## config.mk

```make
export PLATFORM = asap7
export DESIGN_NAME = cordic_rotation_iter_flat
export DESIGN_NICKNAME = d
export VERILOG_FILES = /design/src/rtl/cordic_rot_pkg.sv /design/src/rtl/cordic_rotation_iter_if.sv /design/src/rtl/cordic_rot_out_conv.sv /design/src/rtl/cordic_rotation_iter.sv /design/src/flat_wrapper.sv
export SDC_FILE = /design/constraint.sdc
export NUM_CORES = 1
export LEC_CHECK = 0
export BUFFER_PORTS_ARGS = -buffer_cell BUFx2_ASAP7_75t_R
export CORE_MARGIN = 1
export CORE_UTILIZATION = 50
export CORNER = BC
export DETAILED_ROUTE_END_ITERATION = 8
export GPL_TIMING_DRIVEN = 0
export PLACE_DENSITY = 0.72
export SYNTH_ARGS = -nofsm -noshare
export SYNTH_HDL_FRONTEND = slang
export SYNTH_SLANG_ARGS = --single-unit
export TNS_END_PERCENT = 1
```

## constraint.sdc

```tcl
# times in ps, capacitances in fF
create_clock -name clk -period 510 [get_ports clk]
set_clock_uncertainty 20 [all_clocks]
set_input_delay 102 -clock clk [delete_from_list [all_inputs] [get_ports clk]]
set_output_delay 102 -clock clk [all_outputs]
set_load 10 [all_outputs]
```

## src/rtl/cordic_rot_pkg.sv

```systemverilog
// cordic_rot_pkg: shared FSM state, output gain constant and quadrant codes for the CORDIC rotation engine
package cordic_rot_pkg;
  typedef enum logic [1:0] {IDLE, ROTATE, OUTPUT} state_t;
  localparam real K_SCALE = 0.6072529;
  localparam logic [1:0] Q_POS = 2'b00, Q_NEG = 2'b01, Q_PI_NEG = 2'b10, Q_NEG_PI = 2'b11;
endpackage

```

## src/rtl/cordic_rotation_iter_if.sv

```systemverilog
// cordic_rotation_iter_if: request/result bundle of the CORDIC rotation engine
// master drives rot_en, x/y_rot_in, micro_angle_in, quad_in; slave drives in_ready, x/y_rot_out, output_valid_o
interface cordic_rotation_iter_if #(
  parameter int DATA_WIDTH = 16,
  parameter int CORDIC_STAGES = 16
);
  logic rot_en, in_ready, output_valid_o;
  logic signed [DATA_WIDTH-1:0] x_rot_in, y_rot_in, x_rot_out, y_rot_out;
  logic [CORDIC_STAGES-1:0] micro_angle_in;
  logic [1:0] quad_in;
  modport master (
    output rot_en, x_rot_in, y_rot_in, micro_angle_in, quad_in,
    input in_ready, x_rot_out, y_rot_out, output_valid_o
  );
  modport slave (
    input rot_en, x_rot_in, y_rot_in, micro_angle_in, quad_in,
    output in_ready, x_rot_out, y_rot_out, output_valid_o
  );
endinterface

```

## src/rtl/cordic_rot_out_conv.sv

```systemverilog
// cordic_rot_out_conv: optional gain compensation, round-half-up and saturation of one CORDIC lane
// din: CORDIC_WIDTH internal value; dout: DATA_WIDTH saturated result; CORDIC_ROT_SCALE_EN enables the K multiply
module cordic_rot_out_conv
  import cordic_rot_pkg::*;
#(
  parameter int DATA_WIDTH = 16,
  parameter int CORDIC_WIDTH = 22
) (
  input  logic signed [CORDIC_WIDTH-1:0] din,
  output logic signed [DATA_WIDTH-1:0]   dout
);
  localparam int FB = CORDIC_WIDTH - DATA_WIDTH - 2;
`ifdef CORDIC_ROT_SCALE_EN
  localparam int PW = 2 * CORDIC_WIDTH;
  localparam int SH = FB + CORDIC_WIDTH - 2;
  localparam logic signed [CORDIC_WIDTH-1:0] K = CORDIC_WIDTH'($rtoi(K_SCALE * (2.0 ** (CORDIC_WIDTH - 2)) + 0.5));
  logic signed [PW-1:0] full;
  assign full = PW'(din) * PW'(K);
`else
  localparam int PW = CORDIC_WIDTH + 1;
  localparam int SH = FB;
  logic signed [PW-1:0] full;
  assign full = PW'(din);
`endif
  localparam logic signed [PW-1:0] HALF = PW'(1) <<< (SH - 1);
  localparam logic signed [PW-1:0] MAXV = PW'((1 << (DATA_WIDTH - 1)) - 1);
  localparam logic signed [PW-1:0] MINV = -MAXV - PW'(1);
  logic signed [PW-1:0] rnd;
  assign rnd = (full + HALF) >>> SH;
  assign dout = rnd > MAXV ? MAXV[DATA_WIDTH-1:0] : rnd < MINV ? MINV[DATA_WIDTH-1:0] : rnd[DATA_WIDTH-1:0];
endmodule

```

## src/rtl/cordic_rotation_iter.sv

```systemverilog
// cordic_rotation_iter: iterative CORDIC rotation engine, one micro-rotation per clock
// clk, nreset (sync active-low); bus (slave): rot_en/in_ready accept, x/y_rot_in, micro_angle_in, quad_in,
// x/y_rot_out held results, output_valid_o one-cycle pulse; CORDIC_ROT_SCALE_EN removes the CORDIC gain
module cordic_rotation_iter
  import cordic_rot_pkg::*;
#(
  parameter int DATA_WIDTH = 16,
  parameter int CORDIC_WIDTH = 22,
  parameter int CORDIC_STAGES = 16
) (
  input logic clk,
  input logic nreset,
  cordic_rotation_iter_if.slave bus
);
  localparam int FB = CORDIC_WIDTH - DATA_WIDTH - 2;
  localparam int CNTW = $clog2(CORDIC_STAGES);
  state_t state, state_n;
  logic [CNTW-1:0] cnt;
  logic signed [CORDIC_WIDTH-1:0] x, y, x_ext, y_ext, x_nx, y_nx;
  logic [CORDIC_STAGES-1:0] ang;
  logic neg, d_pos, acc, valid;
  logic signed [DATA_WIDTH-1:0] x_out, y_out, x_cv, y_cv;
  assign acc = state == IDLE && bus.rot_en;
  assign x_ext = CORDIC_WIDTH'(bus.x_rot_in) <<< FB;
  assign y_ext = CORDIC_WIDTH'(bus.y_rot_in) <<< FB;
  assign d_pos = ang[cnt] ^ neg;
  always_comb begin
    x_nx = d_pos ? x - (y >>> cnt) : x + (y >>> cnt);
    y_nx = d_pos ? y + (x >>> cnt) : y - (x >>> cnt);
    state_n = state == IDLE ? (bus.rot_en ? ROTATE : IDLE) :
              state == ROTATE ? (cnt == CNTW'(CORDIC_STAGES - 1) ? OUTPUT : ROTATE) : IDLE;
  end
  always_ff @(posedge clk)
    if (!nreset) begin
      state <= IDLE;
      cnt <= '0;
      x <= '0;
      y <= '0;
      ang <= '0;
      neg <= 1'b0;
      x_out <= '0;
      y_out <= '0;
      valid <= 1'b0;
    end else begin
      state <= state_n;
      valid <= state == OUTPUT;
      if (acc) begin
        x <= bus.quad_in[1] ? -x_ext : x_ext;
        y <= bus.quad_in[1] ? -y_ext : y_ext;
        ang <= bus.micro_angle_in;
        neg <= bus.quad_in == Q_NEG || bus.quad_in == Q_PI_NEG;
        cnt <= '0;
      end
      if (state == ROTATE) begin
        x <= x_nx;
        y <= y_nx;
        cnt <= cnt + CNTW'(1);
      end
      if (state == OUTPUT) begin
        x_out <= x_cv;
        y_out <= y_cv;
      end
    end
  cordic_rot_out_conv #(.DATA_WIDTH(DATA_WIDTH), .CORDIC_WIDTH(CORDIC_WIDTH)) u_conv_x (.din(x), .dout(x_cv));
  cordic_rot_out_conv #(.DATA_WIDTH(DATA_WIDTH), .CORDIC_WIDTH(CORDIC_WIDTH)) u_conv_y (.din(y), .dout(y_cv));
  assign bus.in_ready = state == IDLE;
  assign bus.x_rot_out = x_out;
  assign bus.y_rot_out = y_out;
  assign bus.output_valid_o = valid;
endmodule

```

## src/flat_wrapper.sv

```systemverilog
// flat-port wrapper written by rule: the top's interface ports become plain ports
module cordic_rotation_iter_flat import cordic_rot_pkg::*;
#(
  parameter int DATA_WIDTH = 16,
  parameter int CORDIC_WIDTH = 22,
  parameter int CORDIC_STAGES = 16
)
  (clk, nreset, bus_rot_en, bus_x_rot_in, bus_y_rot_in, bus_micro_angle_in, bus_quad_in, bus_in_ready, bus_x_rot_out, bus_y_rot_out, bus_output_valid_o);
  cordic_rotation_iter_if #(.DATA_WIDTH(DATA_WIDTH), .CORDIC_STAGES(CORDIC_STAGES)) bus_i ();
  input logic clk;
  input logic nreset;
  input wire logic [$bits(bus_i.rot_en)-1:0] bus_rot_en;
  input wire logic [$bits(bus_i.x_rot_in)-1:0] bus_x_rot_in;
  input wire logic [$bits(bus_i.y_rot_in)-1:0] bus_y_rot_in;
  input wire logic [$bits(bus_i.micro_angle_in)-1:0] bus_micro_angle_in;
  input wire logic [$bits(bus_i.quad_in)-1:0] bus_quad_in;
  output wire logic [$bits(bus_i.in_ready)-1:0] bus_in_ready;
  output wire logic [$bits(bus_i.x_rot_out)-1:0] bus_x_rot_out;
  output wire logic [$bits(bus_i.y_rot_out)-1:0] bus_y_rot_out;
  output wire logic [$bits(bus_i.output_valid_o)-1:0] bus_output_valid_o;
  assign bus_i.rot_en = bus_rot_en;
  assign bus_i.x_rot_in = bus_x_rot_in;
  assign bus_i.y_rot_in = bus_y_rot_in;
  assign bus_i.micro_angle_in = bus_micro_angle_in;
  assign bus_i.quad_in = bus_quad_in;
  assign bus_in_ready = bus_i.in_ready;
  assign bus_x_rot_out = bus_i.x_rot_out;
  assign bus_y_rot_out = bus_i.y_rot_out;
  assign bus_output_valid_o = bus_i.output_valid_o;
  cordic_rotation_iter #(.DATA_WIDTH(DATA_WIDTH), .CORDIC_WIDTH(CORDIC_WIDTH), .CORDIC_STAGES(CORDIC_STAGES)) u_core (.clk(clk), .nreset(nreset), .bus(bus_i));
endmodule
```

==> results.md, run 1 <==
| Quantity | Reported |
|---|---|
| Run status | finished with violations |
| Violations in the final reports | negative setup slack |
| Cells taking the most area after synthesis | DFFHQNx1 15%, XNOR2x2 9.7%, OA211x2 8.8% |
| Via density | 9.097 |
| Number of levels in the clock H-tree | 3 |
| Clock slew at reported path FFs | 26 ps |
| Worst Setup Slack, final | -10.15 ps |
| Width of the chip | 21.79 microns |
| Full die area | 474.9 sq um |
| Yosys top cell by area | DFFHQNx1 |
| Post-synthesis instance area | 195.9 sq um |
| Type of the tightest min-delay check | reg2reg |
| Number of buffers inserted for hold repair after clock tree synthesis | 0 |
| Xor-xnor portion of the synthesized cell area | 0.1245 |
| Most used flip-flop cell after synthesis | DFFHQNx1 |
| Placed standard-cell area | 207.3 sq um |
| Ant diodes | 0 |
| Async S/R FF share, synth | 0 |
| Comb power frac | 0.782 |
| Seq/Total Area, Yosys | 0.1489 |
| Final routed wirelength across all metal layers | 6.138 mm |
| CORE AREA | 389.5 sq um |
| WP data required | 546 ps |
| Synthesized net count | 1725 |
| Register-to-register setup slack | -10 ps |
| Clock insertion delay at the later pin of the skew report | 58 ps |
| Kind of end point of the critical path | register |
| Worst EP arrival | 556 ps |
| Leakage power | 0.1619 uW |
| Combinational family with the most area after synthesis | compound AO/OA/AOI/OAI gates |
| Final max-slew violation count | 0 |
| Register share of total power | 0.145 |
| Worst Path Class, Setup | reg2reg |
| Initial core utilization | 0.5028 |
| Clock sink count | 100 |
| Transition time at the pin with the least slew margin | 70.52 ps |
| Tmin final | 520.1 ps |
| Post-synthesis register bit count | 100 |
| Internal | 1423 uW |
| Most common cell in the synthesized netlist | OA211x2 |
| Unique cell type count in the Yosys netlist | 48 |
| CTS tree | built |
| Avg Inst Size Synth | 0.1172 sq um |
| Via count of the routed design | 17840 |
| Standard-cell row count | 73 |
| Combined global-route utilization of all metal layers | 0.1501 |
| DRT antenna net count | 0 |
| Global-route wire length before repair | 8.753 mm |
| Number of instances in the synthesized netlist | 1671 |
| IO Count | 87 |
| Area overhead of the layout relative to synthesis | 9.848% |
| List of most frequent post-synthesis cells | 148 x OA211x2, 135 x OA21x2, 125 x BUFx2 |
| Simple-Gate Fraction of Synth Area | 0.2459 |
| Fraction of post-synthesis cell area in the top cell type by area | 0.1489 |
| Final-report hold violation count | 0 |
| Routed length per instance | 3.130 microns |
| Ratio of cells with drive above 1 in the final layout | 0.5273 |
| Switch Pwr | 1104 uW |
| Peak supply drop | 0.004147 V |
| Total clock buffers created by CTS | 9 |
| Post-layout nets | 1864 |
| Clock power frac | 0.073 |
| Overflow left after global routing | 0 |
| Setup repair after global routing missed its margin | yes |
| Switching power share of the total | 0.4369 |
| Root buffer selected by CTS | BUFx4 |
| Adder-Cell Fraction of Synth Area | 0.01578 |
| Compound-cell area share of the yosys netlist | 0.3852 |
| Detailed-router iteration count before antenna repair | 4 |
| Detailed Route Iter0 Violations | 352 |
| Final core occ | 0.5524 |
| Final instance area | 215.2 sq um |
| Final Setup Violations | 6 |
| Yosys warnings | 1 |
| Number of max-cap violations | 0 |
| Via count of the first global-routing pass | 15050 |
| Highest net fanout along the worst path | 10 |
| Die span in y | 21.79 microns |
| DRC Markers | 0 |
| Critical path launch point type | register |
| Final worst-path cycle share | 1.020 |
| Largest net degree at the start of global routing | 20 |
| Fmax | 1.923 GHz |
| Routability Congestion | 0.7073 |
| Max-slew headroom | 0.7796 |
| Post-detail-place hpwl | 4.779 mm |
| Power Density | 11740 nW/um^2 |
| Number of buffers on the longest clock path | 2 |
| Number of buffer cells added on primary ports | 86 |
## power by group through the flow
stage / combinational (uW) / clock, uW / sequential [uW]
6_report: 1980 / 184 / 367
5_1_grt: 2020 / 194 / 368
4_1_cts: 1950 / 184 / 367
3_5_place_dp: 1900 / 0 / 378
3_3_place_gp: 1890 / 0 / 378
2_1_floorplan: 1700 / 0 / 373
## layout by cell type, fill, tap and decap left out, types with 51 or more instances in the layout
master    count
DFFHQNx1    100
AND3x1       53
NOR2x1       52
OA21x2      135
XNOR2x2     119
OR3x1        75
OR2x2        57
BUFx3        51
OA211x2     148
NAND2x1     115
INVx1       100
AND2x2       77
BUFx2       189
AO21x1      115
## per-stage QoR
stage	power, uW	hold slack (ps)	TNS [ps]	setup WS [ps]	cells
2_1_floorplan	2076	31.38	0	1.076	1671
3_3_place_gp	2264	31.15	-222.9	-40.13	1903
3_5_place_dp	2274	31.33	-231.5	-40.65	1903
4_1_cts	2495	32.10	-4.855	-2.735	1961
5_1_grt	2586	33.55	-66.79	-16.30	1961
6_report	2527	31.96	-35.31	-10.15	1961
## worst max-delay path, stage by stage (launching register included)
cell and delay (ps):
DFFHQNx1 47, INVx1 19, BUFx3 24, BUFx2 32, AO211x2 27, NAND2x1 11
AO22x1 24, OR4x2 37, OR5x2 50, OR3x2 33, AO21x1 21, AO21x1 22
OA211x2 23, OA211x2 32, OA21x2 20, AND3x1 12, OR5x1 27, OA211x2 27
## cell families (layout without fill, tap and decap cells)
kind of cell	count (synthesis)	after routing
xor+xnor	152	152
compound gates	629	629
flops	100	100
fa+ha+maj	23	23
buf+inv	246	390
simple gates	521	521
## sequential cells by signal, summed over array words and instances (netlist names)
register / cells
u_core.bus.output_valid_o: 1
u_core.state: 2
u_core.y: 22
u_core.bus.x_rot_out: 16
u_core.cnt: 4
u_core.neg: 1
u_core.x: 22
u_core.bus.y_rot_out: 16
u_core.ang: 16
## worst paths after layout
path,cells past startpoint,startpoint,end
worst max-delay path,17,u_core.cnt[0],u_core.x[21]
worst min-delay path,2,u_core.bus.x_rot_out[0],u_core.bus.x_rot_out[0]
worst max register to register,17,u_core.cnt[0],u_core.x[21]
worst min register to register,2,u_core.bus.x_rot_out[0],u_core.bus.x_rot_out[0]
## what timing repair did
item | 4_1_cts | 5_1_grt
cloned | 3 | 0
setup buffers | 40 | 0
gates resized for setup | 51 | 13
endpoints found under the setup margin | 12 | 11
pin swaps | 47 | 6
hold endpoints to repair | 0 | 0
## routing by layer
metal  GRT usage  wire (microns)
M4       0.06670            1005
M7     0.0001175               0
M6      0.003520              28
M2        0.3325            2054
M3        0.2913            2818
M5       0.04113             232
## layout make-up
| type | count | area, sq um |
|---|---|---|
| Fill cell | 2157 | 174.4 |
| Multi-Input combinational cell | 1325 | 151.8 |
| Sequential cell | 100 | 29.16 |
| Buffer | 139 | 12.38 |
| Timing Repair Buffer | 129 | 10.70 |
| Inverter | 106 | 4.782 |
| Tap cell | 146 | 4.257 |
| Clock inverter | 7 | 1.181 |
| Clock buffer | 9 | 0.9185 |
Power figures use the tool's default switching activity.
==> run 2, diff against run 1 <==
--- a/config.mk
+++ b/config.mk
@@ -5,10 +5,12 @@
 export SDC_FILE = /design/constraint.sdc
 export NUM_CORES = 1
 export LEC_CHECK = 0
+export ABC_AREA = 1
 export BUFFER_PORTS_ARGS = -buffer_cell BUFx2_ASAP7_75t_R
 export CORE_MARGIN = 1
 export CORE_UTILIZATION = 50
 export CORNER = BC
+export CTS_CLUSTER_DIAMETER = 50
 export DETAILED_ROUTE_END_ITERATION = 8
 export GPL_TIMING_DRIVEN = 0
 export PLACE_DENSITY = 0.72
==> results.md, run 2 <==
| Quantity | Reported |
|---|---|
| Pre-CTS WS | 35.35 ps |
| Most frequent cells in the layout | 311 x OAI21x1, 304 x NOR2x1, 299 x AOI21x1 |
| Detailed-router iteration count before antenna repair | 5 |
| Global-route wire length before repair | 9.780 mm |
| Critical path launch point type | register |
| Number of gates resized after cts | 0 |
| Max-slew headroom | 0.7810 |
| Initial core utilization | 0.5054 |
| Global-route M3 utilization | 0.3003 |
| Clock sink count | 100 |
| Async S/R FF share, synth | 0 |
| Leakage power | 0.1544 uW |
| Setup repair after global routing missed its margin | no |
| Via density | 8.036 |
| Most common cell in the synthesized netlist | OAI21x1 |
| Detailed Route Iter0 Violations | 328 |
| Leading registers by flop count | u_core.x: 22 flops, u_core.y: 22 flops |
| Run status | finished, final reports clean |
| Most used flip-flop cell after synthesis | DFFHQNx1 |
| Number of instances in the synthesized netlist | 2161 |
| Transition time at the pin with the least slew margin | 70.08 ps |
| Final instance area | 245.5 sq um |
| Total power | 2149 uW |
| Post-layout nets | 2311 |
| Area overhead of the layout relative to synthesis | 5.979% |
| Worst-case hold slack | 22.46 ps |
| Combined global-route utilization of all metal layers | 0.1424 |
| Fmax | 2.079 GHz |
| Number of buffers inserted for hold repair after clock tree synthesis | 0 |
| Final Setup Violations | 0 |
| IO Count | 87 |
| Clock insertion delay at the later pin of the skew report | 49 ps |
| DRC Markers | 0 |
| Total clock buffers created by CTS | 9 |
| Routability Congestion | 0.6918 |
| List of most frequent post-synthesis cells | 311 x OAI21x1, 304 x NOR2x1, 299 x AOI21x1 |
| Most used routing layer | M2 |
| Die span in y | 23.53 microns |
| Most common cell after layout, fill and taps aside | OAI21x1 |
| Overflow left after global routing | 0 |
| # fillers | 2565 |
| Worst Path Class, Setup | reg2reg |
| Final max-slew violation count | 0 |
| Root buffer selected by CTS | BUFx8 |
| Routed length per instance | 2.739 microns |
| Placed standard-cell area | 242.5 sq um |
| Fraction of post-synthesis cell area in the top cell type by area | 0.1566 |
| Standard-cell row count | 79 |
| Final worst-path cycle share | 0.9431 |
| CTS tree | built |
| Ant diodes | 0 |
| Type of the tightest min-delay check | reg2reg |
| Synthesized net count | 2215 |
| Final routed wirelength across all metal layers | 6.629 mm |
| Full die area | 553.4 sq um |
| Via count of the routed design | 19450 |
| CORE AREA | 458.4 sq um |
| Final-report hold violation count | 0 |
| Number of max-cap violations | 0 |
| M2 routing resource usage after global routing | 0.3007 |
| Peak supply drop | 0.004023 V |
| Kind of end point of the critical path | register |
| Worst Setup Slack, final | 29.01 ps |
| Post-detail-place hpwl | 5.571 mm |
| Power Density | 8754 nW/um^2 |
| Worst EP arrival | 501 ps |
| Post-synthesis instance area | 231.7 sq um |
| Ratio of cells with drive above 1 in the final layout | 0.2038 |
| Number of buffer cells added on primary ports | 85 |
| Tmin final | 481.0 ps |
| Yosys top cell by area | OAI21x1 |
| Number of buffers on the longest clock path | 2 |
| Via count of the first global-routing pass | 17530 |
| Unique cell type count in the Yosys netlist | 38 |
| Yosys warnings | 1 |
| Cells taking the most area after synthesis | OAI21x1 16%, AOI21x1 15%, DFFHQNx1 13% |
| Seq/Total Area, Yosys | 0.1259 |
| WP data required | 530 ps |
| Post-CTS setup buffers | 0 |
| Fin Setup TNS | 0 ps |
| Avg Inst Size Synth | 0.1072 sq um |
| Register-to-register setup slack | 29 ps |
| Clock slew at reported path FFs | 19 ps |
| DRT antenna net count | 0 |
| Global-route track usage on M4 | 0.04915 |
| Width of the chip | 23.53 microns |
| Largest net degree at the start of global routing | 21 |
| Post-synthesis register bit count | 100 |
| Highest net fanout along the worst path | 10 |
| Number of levels in the clock H-tree | 3 |
[run 2: cell types whose count changed after synthesis, sizes merged, moves of 49 or more]
cell   delta
OA21     -85
NOR2    +270
OAI21   +276
AOI21   +250
OA211   -144
XNOR2   -112
INV     +192
OR2      -49
OR3      -59
NAND2   +139
[run 2: routing by layer]
metal,part of all wire,vias up,routed length (microns)
M1,-,7296,-
M2,0.33,10620,2177
M3,0.50,1333,3322
M4,0.13,189,850
M5,0.041,10,271
M6,0.00091,0,6
M7,0,-,0
[run 2: final timing paths]
kind | startpoint | depth (start not counted) | to
worst max register to register | u_core.cnt[0] | 26 | u_core.x[12]
worst min-delay path | u_core.bus.x_rot_out[13] | 1 | u_core.bus.x_rot_out[13]
worst max-delay path | u_core.cnt[0] | 26 | u_core.x[12]
worst min register to register | u_core.bus.x_rot_out[13] | 1 | u_core.bus.x_rot_out[13]
[run 2: final cells by class]
cell class	instances	area [sq um]	area share
Multi-Input combinational cell	1642	178.2	0.7256
Tap cell	158	4.607	0.01876
Clock inverter	7	1.473	0.005998
Sequential cell	100	29.16	0.1188
Buffer	121	11.15	0.04543
Inverter	298	13.21	0.05380
Clock buffer	9	1.575	0.006413
Timing Repair Buffer	85	6.197	0.02524
[run 2: worst max-delay path: stages, from the launching register on]
cell and delay, ps:
DFFHQNx1 40, BUFx6f 19, INVx5 11, BUFx12f 16
BUFx12f 16, NOR2x1 10, OAI21x1 11, AOI21x1 11
NOR2x1 11, NAND2x1 8, AOI21x1 16, NOR2x2 18
BUFx6f 24, BUFx6f 20, NAND2x1 12, XOR2x2 29
FAx1 17, INVx1 13, NAND3x1 12, AOI21x1 19
NAND2x1 10, AOI21x1 15, AOI21x1 16, INVx1 19
OAI21x1 9, AO21x1 20, AOI21x1 9
[run 2: where the power goes]
part	switching [uW]	internal [uW]
Clock	140	95.4
Sequential	23.3	324
Combinational	1040	522
Total	1210	942
[run 2: kinds of logic (layout without fill, tap and decap cells)]
family,count (synthesis),in the layout,synth area share
flops,100,100,0.1259
fa+ha+maj,5,5,0.003147
compound gates,824,824,0.4122
simple gates,748,748,0.3086
xor+xnor,65,65,0.04500
buf+inv,419,520,0.1052
[run 2: per-stage QoR]
step                instances    util
detailed placement       2404  0.5289
CTS                      2420  0.5356
global route             2420  0.5356
floorplan                2161       -
finish                   2420  0.5356
global placement         2404  0.5289
==> run 3, diff against run 2 <==
==> constraint.sdc (replaced) <==
# times in ps, capacitances in fF
create_clock -name clk -period 510 [get_ports clk]
set_clock_uncertainty 20 [all_clocks]
set_input_delay 25.5 -clock clk [delete_from_list [all_inputs] [get_ports clk]]
set_output_delay 25.5 -clock clk [all_outputs]
set_load 10 [all_outputs]
==> results.md, run 3 (synthesized netlist as in run 2, its figures left out) <==
| Quantity | Reported |
|---|---|
| Run status | finished, final reports clean |
| Number of max-cap violations | 0 |
| Cell type with the highest occurrence count on the critical path | AOI21x1 |
| Power Density | 8608 nW/um^2 |
| Number of buffer cells added on primary ports | 85 |
| Width of the chip | 23.53 microns |
| CORE AREA | 458.4 sq um |
| Critical path launch point type | register |
| Clock insertion delay at the later pin of the skew report | 48 ps |
| Hold Path Depth | 5 |
| Most frequent cells in the layout | 311 x OAI21x1, 304 x NOR2x1, 299 x AOI21x1 |
| Root buffer selected by CTS | BUFx8 |
| Clock power frac | 0.109 |
| Number of buffers on the longest clock path | 2 |
| Final routed wirelength across all metal layers | 6.703 mm |
| Area used by sequential logic in the layout | 29.16 sq um |
| Area used by multi-input combinational logic | 178.2 sq um |
| IO Count | 87 |
| Launching point of the worst reg2reg path | u_core.cnt[0] |
| Overflow left after global routing | 0 |
| Wire length the detailed router placed on M2 | 2.183 mm |
| Transition time at the pin with the least slew margin | 71.34 ps |
| Register-to-Register Path Depth | 27 |
| Worst Path Class, Setup | reg2reg |
| # fillers | 2536 |
| Post-layout nets | 2394 |
| Final max-slew violation count | 0 |
| Switch Pwr | 1212 uW |
| Via density | 7.875 |
| Worst reg2reg path endpoint | u_core.x[20] |
| Final Setup Violations | 0 |
| End of the worst hold path | u_core.y[18] |
| Worst EP arrival | 500 ps |
| Detailed-router iteration count before antenna repair | 4 |
| Placed standard-cell area | 242.5 sq um |
| Switching power share of the total | 0.5595 |
| Post-CTS setup buffers | 0 |
| Internal | 953.7 uW |
| Fmax | 2.079 GHz |
| Area overhead of the layout relative to synthesis | 8.590% |
| Kind of end point of the critical path | register |
| Tmin final | 481.0 ps |
| CTS tree | built |
| Total clock buffers created by CTS | 9 |
| Die span in y | 23.53 microns |
| DRT antenna net count | 0 |
| Number of levels in the clock H-tree | 3 |
| Clock slew at reported path FFs | 20 ps |
| Fin Setup TNS | 0 ps |
| Final worst-path cycle share | 0.9432 |
| Ratio of cells with drive above 1 in the final layout | 0.2320 |
| DRC Markers | 0 |
| Pre-CTS WS | 35.35 ps |
| Final instance area | 251.6 sq um |
| Routability Congestion | 0.6918 |
| Most common cell after layout, fill and taps aside | OAI21x1 |
| Clock sink count | 100 |
| Wire length on M3 | 3.383 mm |
| Initial core utilization | 0.5054 |
| Routed length per instance | 2.678 microns |
| Cell type of the slowest stage on the worst timing path | DFFHQNx1 |
| Via count of the routed design | 19710 |
| Hold path startpoint | bus_y_rot_in[14] |
| Standard-cell row count | 79 |
| Combined global-route utilization of all metal layers | 0.1441 |
| Register-to-register setup slack | 29 ps |
| Type of the tightest min-delay check | in2reg |
| Worst Setup Slack, final | 28.96 ps |
| Leading registers by flop count | u_core.x: 22 flops, u_core.y: 22 flops |
| Leakage power | 0.1581 uW |
| Ant diodes | 0 |
| Max-slew headroom | 0.7771 |
| WP data required | 529 ps |
| Full die area | 553.4 sq um |
| Setup repair after global routing missed its margin | no |
| Global-route wire length before repair | 9.912 mm |
| Register share of total power | 0.161 |
| Post-detail-place hpwl | 5.571 mm |
| Peak supply drop | 0.004027 V |
| Comb power frac | 0.731 |
| Detailed Route Iter0 Violations | 280 |
| Highest net fanout along the worst path | 10 |
| Via count of the first global-routing pass | 17910 |
| M4 wire length | 861 microns |
| Final-report hold violation count | 0 |
| Largest stage delay on the critical path | 40 ps |
| Largest net degree at the start of global routing | 21 |
-- run 3: changes by cell type in the layout (fill, tap and decap cells not counted), sizes merged --
cell	change
BUF	+83
-- run 3: what timing repair did --
item,in CTS,in global routing
resized for setup,0,0
hold endpoints to repair,49,0
hold buffers,83,0
-- run 3: worst max-delay path by stage --
| stage | depth (start not counted) | startpoint | endpoint |
|---|---|---|---|
| 2_1_floorplan | 26 | u_core.cnt[0] | u_core.x[18] |
| 3_3_place_gp | 27 | u_core.cnt[0] | u_core.x[20] |
| 3_5_place_dp | 27 | u_core.cnt[0] | u_core.x[20] |
| 4_1_cts | 27 | u_core.cnt[0] | u_core.x[20] |
| 5_1_grt | 27 | u_core.cnt[0] | u_core.x[20] |
| 6_report | 27 | u_core.cnt[0] | u_core.x[20] |
-- run 3: cell type report --
class,instances,share of cell area
Buffer,121,0.04433
Clock buffer,9,0.006259
Clock inverter,7,0.005853
Inverter,298,0.05251
Multi-Input combinational cell,1642,0.7081
Sequential cell,100,0.1159
Timing Repair Buffer,168,0.04868
Tap cell,158,0.01831
-- run 3: worst max-delay path, delay by kind of cell, from the launching register on --
family	cells	cell delay, ps
AO/OA/AOI/OAI	9	117
AND/OR/NAND/NOR	8	90
XOR/XNOR	1	29
buffers and inverters	8	138
flip-flops	1	40
adder cells (fa/ha/maj)	1	17
-- run 3: stage by stage --
step                      hold WS, ps  power [uW]    util  instances
after floorplan                 11.07        1732       -       2161
after global routing            2.873        2229  0.5488       2503
after CTS                      0.5506        2151  0.5488       2503
after global placement          22.26        1890  0.5289       2404
after detailed placement        22.26        1908  0.5289       2404
final                           3.627        2165  0.5488       2503
-- run 3: layer usage --
metal,share of wire,track usage,vias to the layer above
M1,-,-,7462
M2,0.33,0.3033,10680
M3,0.50,0.3065,1377
M4,0.13,0.04866,184
M5,0.039,0.04007,11
M6,0.0016,0,0
M7,0,0,-
-- run 3: power groups by stage --
stage | registers (uW) | clock network (uW) | logic (uW)
floorplan | 351 | 0 | 1380
global placement | 359 | 0 | 1530
detailed placement | 359 | 0 | 1550
CTS | 348 | 234 | 1570
global route | 349 | 244 | 1640
finish | 348 | 235 | 1580
